File: src/rtl/multicycle_control.sv
// multicycle_control: control FSM for a multicycle RV32 subset datapath
// (lw, sw, R-type add/sub/and/or, addi, beq) with a retired-instruction counter.
// Build macro ILLEGAL_TRAP_EN: unknown opcode/funct traps to a sticky HALT state
// and raises illegal; without it, unknown instructions retire as a PC+4 NOP.
module multicycle_control (
  input  logic        clk,
  input  logic        reset,
  input  logic [6:0]  opcode,
  input  logic [2:0]  funct3,
  input  logic        funct7_5,
  input  logic        zero,
  output logic        PCWrite,
  output logic        IorD,
  output logic        MemRead,
  output logic        MemWrite,
  output logic        IRWrite,
  output logic        MemtoReg,
  output logic        ALUSrcA,
  output logic        PCSource,
  output logic        RegWrite,
  output logic [1:0]  ALUSrcB,
  output logic [3:0]  ALUControl,
  output logic [3:0]  state,
  output logic [31:0] instret,
  output logic        illegal
);

  typedef enum logic [3:0] {
    FETCH    = 4'd0,
    DECODE   = 4'd1,
    MEM_ADDR = 4'd2,
    MEM_RD   = 4'd3,
    LW_WB    = 4'd4,
    MEM_WR   = 4'd5,
    EXEC     = 4'd6,
    ALU_WB   = 4'd7,
    BRANCH   = 4'd8,
    BR_NT    = 4'd9,
    NOP_INC  = 4'd10,
    HALT     = 4'd11
  } state_t;

  localparam logic [6:0] OP_LOAD   = 7'b0000011;
  localparam logic [6:0] OP_STORE  = 7'b0100011;
  localparam logic [6:0] OP_R      = 7'b0110011;
  localparam logic [6:0] OP_IMM    = 7'b0010011;
  localparam logic [6:0] OP_BRANCH = 7'b1100011;

  localparam logic [3:0] ALU_AND = 4'b0000;
  localparam logic [3:0] ALU_OR  = 4'b0001;
  localparam logic [3:0] ALU_ADD = 4'b0010;
  localparam logic [3:0] ALU_SUB = 4'b0110;

  state_t cur_state;
  logic   is_lw, is_sw, is_rtype, is_addi, is_beq;
  logic   retire;

  assign state = cur_state;

  // Instruction class decode; R-type and addi are only legal for the funct codes the ALU supports
  always_comb begin
    is_lw    = (opcode == OP_LOAD);
    is_sw    = (opcode == OP_STORE);
    is_beq   = (opcode == OP_BRANCH);
    is_rtype = (opcode == OP_R) &&
               ((funct3 == 3'b000) || (funct3 == 3'b111) || (funct3 == 3'b110));
    is_addi  = (opcode == OP_IMM) && (funct3 == 3'b000);
  end

  // An instruction retires on the edge that leaves its final state
  always_comb begin
    case (cur_state)
      LW_WB, MEM_WR, ALU_WB, BR_NT, NOP_INC: retire = 1'b1;
      BRANCH:                                retire = zero;
      default:                               retire = 1'b0;
    endcase
  end

`ifdef ILLEGAL_TRAP_EN
  logic illegal_q;
  assign illegal = illegal_q;
`else
  assign illegal = 1'b0;
`endif

  // State sequencing, retired-instruction counter and sticky illegal flag
  always_ff @(posedge clk or negedge reset) begin
    if (!reset) begin
      cur_state <= FETCH;
      instret   <= '0;
`ifdef ILLEGAL_TRAP_EN
      illegal_q <= 1'b0;
`endif
    end else begin
      if (retire) instret <= instret + 32'd1;
      case (cur_state)
        FETCH:    cur_state <= DECODE;
        DECODE: begin
          if (is_lw || is_sw)            cur_state <= MEM_ADDR;
          else if (is_rtype || is_addi)  cur_state <= EXEC;
          else if (is_beq)               cur_state <= BRANCH;
          else begin
`ifdef ILLEGAL_TRAP_EN
            cur_state <= HALT;
            illegal_q <= 1'b1;
`else
            cur_state <= NOP_INC;
`endif
          end
        end
        MEM_ADDR: cur_state <= is_sw ? MEM_WR : MEM_RD;
        MEM_RD:   cur_state <= LW_WB;
        EXEC:     cur_state <= ALU_WB;
        BRANCH:   cur_state <= zero ? FETCH : BR_NT;
        HALT:     cur_state <= HALT;
        default:  cur_state <= FETCH;
      endcase
    end
  end

  // Moore control decode (PCWrite in BRANCH follows zero); reset forces everything low
  always_comb begin
    PCWrite    = 1'b0;
    IorD       = 1'b0;
    MemRead    = 1'b0;
    MemWrite   = 1'b0;
    IRWrite    = 1'b0;
    MemtoReg   = 1'b0;
    ALUSrcA    = 1'b0;
    PCSource   = 1'b0;
    RegWrite   = 1'b0;
    ALUSrcB    = 2'b00;
    ALUControl = ALU_ADD;
    case (cur_state)
      FETCH: begin
        MemRead = 1'b1;
        IRWrite = 1'b1;
      end
      DECODE:   ALUSrcB = 2'b10;
      MEM_ADDR: begin
        ALUSrcA = 1'b1;
        ALUSrcB = 2'b10;
      end
      MEM_RD: begin
        MemRead = 1'b1;
        IorD    = 1'b1;
        ALUSrcB = 2'b01;
        PCWrite = 1'b1;
      end
      LW_WB: begin
        RegWrite = 1'b1;
        MemtoReg = 1'b1;
      end
      MEM_WR: begin
        MemWrite = 1'b1;
        IorD     = 1'b1;
        ALUSrcB  = 2'b01;
        PCWrite  = 1'b1;
      end
      EXEC: begin
        ALUSrcA = 1'b1;
        ALUSrcB = (opcode == OP_IMM) ? 2'b10 : 2'b00;
        if (opcode == OP_R) begin
          case (funct3)
            3'b000:  ALUControl = funct7_5 ? ALU_SUB : ALU_ADD;
            3'b111:  ALUControl = ALU_AND;
            3'b110:  ALUControl = ALU_OR;
            default: ALUControl = ALU_ADD;
          endcase
        end
      end
      ALU_WB:   RegWrite = 1'b1;
      BRANCH: begin
        ALUSrcA    = 1'b1;
        ALUControl = ALU_SUB;
        PCSource   = 1'b1;
        PCWrite    = zero;
      end
      BR_NT, NOP_INC: begin
        ALUSrcB = 2'b01;
        PCWrite = 1'b1;
      end
      HALT:     ALUControl = '0;
      default: ;
    endcase
    if (!reset) begin
      PCWrite    = 1'b0;
      IorD       = 1'b0;
      MemRead    = 1'b0;
      MemWrite   = 1'b0;
      IRWrite    = 1'b0;
      MemtoReg   = 1'b0;
      ALUSrcA    = 1'b0;
      PCSource   = 1'b0;
      RegWrite   = 1'b0;
      ALUSrcB    = 2'b00;
      ALUControl = '0;
    end
  end

endmodule

File: config.mk
export PLATFORM = ihp-sg13g2
export DESIGN_NAME = multicycle_control
export DESIGN_NICKNAME = d
export VERILOG_FILES = /design/src/rtl/multicycle_control.sv
export SDC_FILE = /design/constraint.sdc
export NUM_CORES = 1
export LEC_CHECK = 0
export BUFFER_PORTS_ARGS = -buffer_cell sg13g2_buf_2
export CAP_MARGIN = 15
export CELL_PAD_IN_SITES_DETAIL_PLACEMENT = 2
export CELL_PAD_IN_SITES_GLOBAL_PLACEMENT = 2
export CORE_MARGIN = 20
export CORE_UTILIZATION = 30
export CTS_CLUSTER_SIZE = 6
export DETAILED_ROUTE_END_ITERATION = 12
export HOLD_SLACK_MARGIN = 0.05
export PLACE_DENSITY = 0.76
export SLEW_MARGIN = 20
export SYNTH_ARGS = -nofsm -noshare
export SYNTH_HDL_FRONTEND = slang
export SYNTH_SLANG_ARGS = --single-unit
File: constraint.sdc
create_clock -name clk -period 1.36 [get_ports clk]
set_clock_uncertainty 0.1 [all_clocks]
set_input_delay 0 -clock clk [delete_from_list [all_inputs] [get_ports clk]]
set_output_delay 0 -clock clk [all_outputs]
set_load 0.01 [all_outputs]
[Yosys cells after proc, flatten, opt, wreduce, memory -nomap -nowiden]
Index checks and enable logic that the tools add are counted.
Storage, ports and cells
  word-level logic and storage cells: 69
  bits in registers: 36
  bits in read-only memories: 0
  RAM bits: 0
  memories: 0
  bits in latches: 0
  output and inout bits: 52
Cells by class
  eq/ne operators: 18
  bitwise gates (word level): 0
  div/mod/pow operators: 0
  reductions and logical operators: 15
  magnitude comparators: 0
  multipliers: 0
  shift-type cells: 0
  add/sub/neg operators: 1
  muxes and demuxes: 33
Operators by type and width (count)
  $add 32x1->32 const B: 1
  $pmux 4 s7: 1
  $pmux 3 s3: 2
  $mux 1: 17
  $eq 4x3->1 const B: 4
  $eq 4x4->1 const B: 4
  $mux 4: 4
  $eq 7x6->1 const B: 2
  $mux 3: 3
  $eq 4x2->1 const B: 2
  $reduce_or 2->1: 4
  $eq 7x2->1 const B: 1
  $eq 7x5->1 const B: 1
  $eq 7x7->1 const B: 1
  $eq 3x3->1 const B: 2
  $mux 2: 3
  $pmux 2 s3: 1
  $reduce_or 5->1: 1
  $eq 4x1->1 const B: 1
  $logic_not 4->1: 1
  $logic_or 1x1->1: 4
  $pmux 1 s2: 2
  $reduce_or 4->1: 1
  $logic_not 3->1: 1
  2 further kinds: 3

[Logic depth before layout (Yosys ltp)]
Gate-level depths: netlist of run 1.
  depth after elaboration: 8
  mapped depth: 7
  depth with buffers taken out: 5

[Least setup slack after synthesis of run 1]
No wires, ideal clock.
  kind: reg-to-reg
  start point: reg instret[1]
  end point: reg instret[19]
  buffers on the path: 2
  cell stages (with the launch flop): 8
  clock period less this slack: 1449 ps
  path slack: -89 ps
  arrival: 1225 ps
  required time: 1136 ps
  setup time: 124 ps
  path through: dfrbpq_1 and3_1 buf_8 nand4_1 nor4_2 buf_8 nand3_1 xnor2_1
On the way
  longest elaborated chain between the ends: 1
RTL lines
  from (decl): line 24  | output logic [31:0] instret,
  from (signal assigned): line 95  | if (retire) instret <= instret + 32'd1;
  $add 32x1->32: line 95
No other way between the ends.
A chain may end at the register's enable or synchronous reset.

[Worst setup path in the final report of run 1]
  start point: reg instret[5]
  end point: reg instret[31]
Same word-level chain as after synthesis.

==> results.md, run 1 <==
| Group | Metric | This run |
|:---|:---|:---|
| synth | Flip-flop and latch count after synthesis | 36 |
| timing | Max-Slew Margin vs Limit | 0.8932 |
| clock tree | Total clock sinks | 36 |
| worst setup path | Series of cell instances along the critical path | and2_2 -> nand4_1 -> buf_2 -> nor4_2 -> buf_2 -> nand4_1 -> xnor2_1 |
| run | Count of maximum capacitance violations | 0 |
| layout | Final instance area | 4986 um^2 |
| timing | Achievable clock frequency | 753.0 MHz |
| grt | GRT Resource Usage Total | 0.05670 |
| floorplanning | Tap cells | 0 |
| placed design | Inst Count DP | 300 |
| grt | Vias in the first global route | 2044 |
| power | Maximum resistive drop on vdd | 0.01042 V |
| clock tree | Clock transition at the registers of the reported paths | 0.05 ns |
| floorplanning | Width of the die | 150.0 um |
| worst setup path | Kind of launch point of the worst setup path | flop |
| timing | RSZ-0062 raised after global routing | true |
| floorplanning | Area enclosed by the die boundary | 22510 um^2 |
| synth | Post-Syn Area per Cell | 17.13 um^2 |
| synth | Post-synthesis sequential area ratio | 0.4855 |
| worst setup path | Worst-case register-to-register setup slack | 0.03 ns |
| layout | Synth-to-Final Area Change | 37.26% |
| clock tree | Clock tree from TritonCTS | built |
| layout | Final design utilization | 0.4305 |
| drt | Antenna viol nets, final | 0 |
| layout | NumNets Final | 360 |
| worst setup path | Setup crit end kind | flop |
| placed design | HPWL after detailed placement | 7.239 mm |
| drt | Post-detailed-routing wire length | 9.536 mm |
| outcome | Status | complete, no violations |
| floorplanning | Top Ports | 66 |
| layout | Total area of sequential cells | 1780 um^2 |
| timing | Worst Max-Slew Pin Slew | 0.2678 ns |
| grt | Overflow after GRT | 0 |
| layout | Fill cell total of the finished layout | 777 |
| timing | Fin crit share | 0.9764 |
| worst setup path | CP arrival | 1.34 ns |
| drt | Vias | 1963 |
| clock tree | Clock root buffer master | sg13g2_buf_4 |
| grt | Pin count of the biggest net entering global routing | 9 |
| drt | Vias per cell | 5.593 |
| synth | Synth Flop Type | sg13g2_dfrbpq_1 |
| synth | Post-synthesis instance area | 3632 um^2 |
| timing | Total setup violations reported at the end of the flow | 0 |
| floorplanning | Area of the placeable core | 11580 um^2 |
| timing | Number of slew-limit violations in the final report | 0 |
| worst hold path | Worst min-delay path category | in2reg |
| layout | Antenna diode instance count | 0 |
| drt | Detailed router's first-iteration violation count | 61 |
| power | Total chip power | 3.414 mW |
| layout | Share of post-route cells with drive strength above 1 | 0.3219 |
| layout | Leading cell types in the layout, fill and taps excluded | 70 x sg13g2_buf_2, 50 x sg13g2_buf_1, 29 x sg13g2_xnor2_1, 27 x sg13g2_dfrbpq_1 |
| floorplanning | Chip height | 150.0 um |
| worst setup path | Cell at the slowest stage of the critical path | sg13g2_dfrbpq_2 |
| worst setup path | Required time at the worst-slack endpoint | 1.37 ns |
| drt | DR pass1 iterations | 4 |
| clock tree | Num CTS Buffers | 9 |
| worst setup path | Worst-path maximum fanout | 5 |
| synth | Distinct cell type count after synthesis | 31 |
| worst setup path | Slowest cell delay on critical path | 0.20 ns |
| clock tree | CTS max path bufs | 2 |
| layout | Area of the multi-input gates | 1793 um^2 |
| timing | Final critical delay including setup and external delays | 1.328 ns |
| grt | Number of antenna violations at the first check in global routing | 0 |
| clock tree | Clock latency of the later-clocked register in the worst-skew pair | 0.23 ns |
| drt | DRC violations left | 0 |
| timing | Hold Fails Final Rpt | 0 |
| layout | Most common cell after layout, fill and taps aside | sg13g2_buf_2 |
| clock tree | H-tree lvl count | 3 |
| grt | First-pass GRT wire length | 14.01 mm |
| power | Power density cells | 684.7 nW/um^2 |
| placed design | Routability-driven placement congestion ratio | 0.5381 |
| drt | Wire length per cell after detailed routing | 27.17 um |
| floorplanning | Effective utilization at floorplan | 0.3136 |
| timing | Number of max-fanout violations in the final report | 0 |
| power | Leakage | 432.5 nW |
| synth | Count of yosys warnings during synthesis | 1 |
| layout | Post-route insts no fill | 351 |
| floorplanning | Standard-cell rows | 28 |
| synth | Synthesized instance count | 212 |
| placed design | Total placed instance area | 4362 um^2 |
| placed design | Count of port buffers added during placement | 63 |
| worst setup path | Worst Path Class, Setup | reg2reg |
-- cell usage after synthesis, drive strengths merged (6+ instances only) --
| cell | instances | area (um^2) |
|---|---|---|
| and4 | 6 | 90.72 |
| nand2b | 7 | 63.50 |
| nand4 | 9 | 97.98 |
| nand2 | 19 | 137.9 |
| buf | 9 | 99.79 |
| dfrbpq | 36 | 1764 |
| nand3 | 17 | 154.2 |
| nor2b | 6 | 54.43 |
| xnor2 | 29 | 420.9 |
| a21oi | 11 | 99.79 |
| and2 | 7 | 63.50 |
| nor2 | 13 | 94.35 |
-- metrics by stage --
step	setup TNS [ns]	hold WS (ns)	setup slack [ns]
2_1_floorplan	-0.1324	-0.03057	-0.03113
3_3_place_gp	0	0.1407	0.01808
3_5_place_dp	-0.2703	0.1378	-0.07802
4_1_cts	-0.007558	0.05978	-0.007558
5_1_grt	-0.3397	0.07000	-0.05819
6_report	0	0.07385	0.03203
-- where the power goes --
group,switching [mW],internal (mW)
registers,0.0683,1.64
logic,0.630,0.547
clock network,0.254,0.276
total,0.952,2.46
-- per-layer routing --
layer	global-route usage	up-vias	share of wire	wire length [um]
Metal1	-	1040	-	-
Metal2	0.1554	905	0.60	5690
Metal3	0.08045	16	0.39	3749
Metal4	0	2	0.0080	76
Metal5	0	-	0.0021	20
-- critical path: cells and delay by family (launching register included) --
kind,cells,cell delay [ns]
xor gates and xnor gates,1,0.12
buffers and inverters,2,0.26
DFF,1,0.20
and+or+nand+nor,4,0.54
-- area by class of cell --
type | instances | share of cell area
Multi-Input combinational cell | 162 | 0.3595
Tie cell | 2 | 0.002911
Clock inverter | 4 | 0.004367
Inverter | 4 | 0.004731
Timing Repair Buffer | 131 | 0.2409
Sequential cell | 36 | 0.3570
Clock buffer | 12 | 0.03057
-- repair_timing --
action                                 CTS  global route
endpoints found under the hold margin    5             0
hold buffers                             7             0
setup buffers                            9            19
pin swaps                                4            11
setup endpoints to repair               18            24
gates resized for setup                 14            21
-- final timing paths --
check | start | endpoint | depth (start not counted)
min | opcode[6] | state[1] | 5
min in group asynchronous | reset | state[3] | 2
max in group asynchronous | reset | instret[7] | 4
min reg2reg | instret[31] | instret[31] | 1
max reg2reg | instret[5] | instret[31] | 7
max | instret[5] | instret[31] | 7
-- state kept, by name, indices dropped and copies added (netlist names) --
register	flops
instret	32
state	4
-- cell families after synthesis --
| family | after synthesis | share of synthesized area |
|---|---|---|
| AOI/OAI and AO/OA | 22 | 0.06042 |
| xor gates and xnor gates | 33 | 0.1319 |
| buffers and inverters | 13 | 0.03347 |
| DFF | 36 | 0.4855 |
| muxes | 1 | 0.004995 |
| other | 1 | 0.001998 |
| and+or+nand+nor | 106 | 0.2817 |
(Power assumes the default switching activity.)
==> run 2: changes to the inputs <==
--- a/config.mk
+++ b/config.mk
@@ -10,11 +10,13 @@
 export CELL_PAD_IN_SITES_DETAIL_PLACEMENT = 2
 export CELL_PAD_IN_SITES_GLOBAL_PLACEMENT = 2
 export CORE_MARGIN = 20
-export CORE_UTILIZATION = 30
+export CORE_UTILIZATION = 31
+export CTS_BUF_LIST = sg13g2_buf_4
 export CTS_CLUSTER_SIZE = 6
 export DETAILED_ROUTE_END_ITERATION = 12
 export HOLD_SLACK_MARGIN = 0.05
-export PLACE_DENSITY = 0.76
+export MAX_ROUTING_LAYER = Metal4
+export PLACE_DENSITY = 0.79
 export SLEW_MARGIN = 20
 export SYNTH_ARGS = -nofsm -noshare
 export SYNTH_HDL_FRONTEND = slang
==> run 2 against run 1 <==
Against the previous run: the run now ends with setup timing unresolved; die area decreased by 2.4%; critical path type unchanged; clock power fell by 2%; worst setup slack got worse by 0.086 ns; power fell by 2.3%; fmax down 6.1%; non-clock buffer count shrank 9; highest routed layer is now Metal3; global-route usage is 2.5 points higher; cell count down 2.6%; flip-flop and latch count did not move; largest power group unchanged; wire length decreased by 3.2%; design area is 1.8% lower.
==> results.md, run 2 (synthesis results as in run 1) <==
| Group | Metric | This run | Change |
|:---|:---|:---|:---|
| worst setup path | Most repeated library cell on the critical path | sg13g2_nand4_1 |  |
| worst hold path | Hold path start | opcode[5] |  |
| clock tree | Num CTS Buffers | 9 | unchanged |
| worst setup path | Crit Reg-Reg Startpoint | instret[4] |  |
| timing | Worst-case setup margin in the final layout | -0.05407 ns | -0.08610 ns |
| run | Count of maximum capacitance violations | 0 | unchanged |
| placed design | Routability-driven placement congestion ratio | 0.6716 | +25% |
| drt | Wire length per cell after detailed routing | 26.98 um | -0.69% |
| timing | RSZ-0062 raised after global routing | true |  |
| worst hold path | Worst min-delay path endpoint | state[1] |  |
| power | Power density cells | 681.4 nW/um^2 | -0.48% |
| outcome | Status | finished with violations |  |
| placed design | HPWL after detailed placement | 7.164 mm | -1.0% |
| grt | Vias in the first global route | 2202 | +7.7% |
| worst setup path | Kind of launch point of the worst setup path | flop |  |
| floorplanning | Chip height | 148.2 um | -1.2% |
| worst setup path | Cell at the slowest stage of the critical path | sg13g2_nor4_2 |  |
| layout | Most common cell after layout, fill and taps aside | sg13g2_buf_2 |  |
| drt | Detailed router's first-iteration violation count | 102 | +67% |
| layout | Area of the multi-input gates | 1782 um^2 | -0.61% |
| timing | Number of slew-limit violations in the final report | 0 | unchanged |
| worst setup path | Worst-case register-to-register setup slack | -0.05 ns | -0.09 ns |
| clock tree | CTS max path bufs | 2 | unchanged |
| floorplanning | Top Ports | 66 | unchanged |
| grt | First-pass GRT wire length | 14.51 mm | +3.5% |
| layout | Total area of sequential cells | 1780 um^2 | unchanged |
| worst setup path | Worst-path maximum fanout | 8 | +3 |
| drt | Vias per cell | 5.567 | -0.45% |
| power | Maximum resistive drop on vdd | 0.004898 V | -53% |
| layout | NumNets Final | 351 | -2.5% |
| floorplanning | Effective utilization at floorplan | 0.3295 | +0.01595 |
| worst setup path | Slowest cell delay on critical path | 0.25 ns | +0.05 ns |
| grt | GRT Resource Usage Total | 0.08159 | +0.02489 |
| layout | Synth-to-Final Area Change | 34.77% |  |
| timing | Hold Fails Final Rpt | 0 | unchanged |
| layout | Final instance area | 4895 um^2 | -1.8% |
| worst setup path | R2R depth | 6 | -1 |
| worst setup path | Endpoint of the worst register-to-register path | instret[27] |  |
| timing | Final critical delay including setup and external delays | 1.414 ns | +0.08610 ns |
| clock tree | Clock latency of the later-clocked register in the worst-skew pair | 0.23 ns | about the same |
| worst setup path | Required time at the worst-slack endpoint | 1.37 ns | about the same |
| drt | DRC violations left | 0 | unchanged |
| layout | Antenna diode instance count | 0 | unchanged |
| clock tree | Clock tree from TritonCTS | built |  |
| timing | Fin crit share | 1.040 | +0.06331 |
| drt | Vias | 1904 | -3.0% |
| worst setup path | Series of cell instances along the critical path | and2_1 -> nand4_1 -> nor4_2 -> buf_4 -> nand4_1 -> xnor2_1 |  |
| layout | Leading cell types in the layout, fill and taps excluded | 73 x sg13g2_buf_2, 37 x sg13g2_buf_1, 29 x sg13g2_xnor2_1, 27 x sg13g2_dfrbpq_1, 18 x sg13g2_nand2_1 |  |
| worst setup path | Worst Path Class, Setup | reg2reg |  |
| power | Leakage | 400.6 nW | -7.4% |
| grt | Overflow after GRT | 0 | unchanged |
| layout | Share of post-route cells with drive strength above 1 | 0.3099 | -0.01200 |
| clock tree | Clock root buffer master | sg13g2_buf_4 |  |
| clock tree | Total clock sinks | 36 | unchanged |
| floorplanning | Tap cells | 0 | unchanged |
| layout | Number of flip-flops in the largest register | 32 | unchanged |
| drt | Antenna viol nets, final | 0 | unchanged |
| clock tree | H-tree lvl count | 3 | unchanged |
| worst hold path | Worst min-delay path category | in2reg |  |
| timing | Total setup violations reported at the end of the flow | 9 | +9 |
| placed design | Count of port buffers added during placement | 63 | unchanged |
| timing | Max-Slew Margin vs Limit | 0.9056 | +0.01241 |
| timing | Worst Max-Slew Pin Slew | 0.2367 ns | -0.03112 ns |
| outcome | Violations in the final reports | setup timing |  |
| drt | DR pass1 iterations | 4 | unchanged |
| layout | Fill cell total of the finished layout | 746 | -4.0% |
| timing | Number of max-fanout violations in the final report | 0 | unchanged |
| floorplanning | Area of the placeable core | 11020 um^2 | -4.8% |
| worst setup path | Setup crit end kind | flop |  |
| worst setup path | Launching instance or port of the critical path | instret[4] |  |
| layout | Register name with the most flops | instret |  |
| power | Total chip power | 3.336 mW | -2.3% |
| grt | Number of antenna violations at the first check in global routing | 0 | unchanged |
| floorplanning | Width of the die | 148.2 um | -1.2% |
| clock tree | Clock transition at the registers of the reported paths | 0.04 ns | about the same |
| worst setup path | CP Buf/Inv Count | 1 | -1 |
| floorplanning | Area enclosed by the die boundary | 21980 um^2 | -2.4% |
| placed design | Total placed instance area | 4425 um^2 | +1.5% |
| worst hold path | Worst hold path cell count | 5 | unchanged |
| worst setup path | Delay-heaviest family, CP | simple AND/OR/NAND/NOR gates |  |
| floorplanning | Standard-cell rows | 27 | -3.6% |
| grt | Pin count of the biggest net entering global routing | 9 | unchanged |
| drt | Post-detailed-routing wire length | 9.227 mm | -3.2% |
| timing | Achievable clock frequency | 707.2 MHz | -6.1% |
| worst setup path | CP arrival | 1.42 ns | +0.08 ns |
## run 2: cell count changes in the layout (fill, tap and decap cells not counted), moves of 2 or more
| cell | change |
|---|---|
| sg13g2_buf_1 | -13 |
| sg13g2_inv_1 | +4 |
| sg13g2_buf_2 | +3 |
| sg13g2_buf_4 | -3 |
| sg13g2_nor4_1 | -2 |
| sg13g2_nor4_2 | +2 |
## run 2: repair_timing
item	4_1_cts	5_1_grt
gates resized for setup	7	22
hold buffers	8	0
endpoints found under the setup margin	16	32
pin swaps	7	11
setup buffers	2	9
endpoints found under the hold margin	6	0
## run 2: area by class of cell
type                       instances  area share
multi-input combinational        162      0.3640
sequential                        36      0.3636
timing repair buffer             122      0.2305
clock buffer                       9     0.02669
clock inverter                     7    0.007784
inverter                           4    0.004448
tie                                2    0.002965
## run 2: worst max path at each step
stage | to | slack, ns | cells past startpoint
2_1_floorplan | instret[19] | -0.03 | 7
3_3_place_gp | instret[27] | 0.02 | 6
3_5_place_dp | instret[21] | -0.05 | 6
4_1_cts | instret[25] | -0.03 | 6
5_1_grt | instret[21] | -0.16 | 6
6_report | instret[27] | -0.05 | 6
## run 2: metal layers
metal	wire length [um]	GRT usage	up-vias
Metal2	5086	0.1507	894
Metal3	4141	0.09106	0
Metal4	0	0	0
Metal5	0	-	-
Metal1	-	-	1010
## run 2: report_power, final
part	switching (mW)	internal [mW]
Clock	0.262	0.258
Combinational	0.589	0.514
Sequential	0.0739	1.64
Total	0.925	2.41
## run 2: metrics by stage
stage / setup WS (ns) / TNS [ns] / hold slack, ns / utilization / instances
finish: -0.05407 / -0.2473 / 0.07915 / 0.4441 / 342
floorplan: -0.03113 / -0.1324 / -0.03057 / - / 213
detailed placement: -0.04864 / -0.1162 / 0.1524 / 0.4015 / 309
CTS: -0.03336 / -0.1222 / 0.07355 / 0.4318 / 335
global route: -0.1609 / -1.923 / 0.1064 / 0.4441 / 342
global placement: 0.02376 / 0 / 0.1523 / 0.4015 / 309
## run 2: worst min-delay path, delay by kind of cell
kind	cells	cell delay (ns)
AND/OR/NAND/NOR	3	0.22
buffers and inverters	1	0.09
AO/OA/AOI/OAI	1	0.04
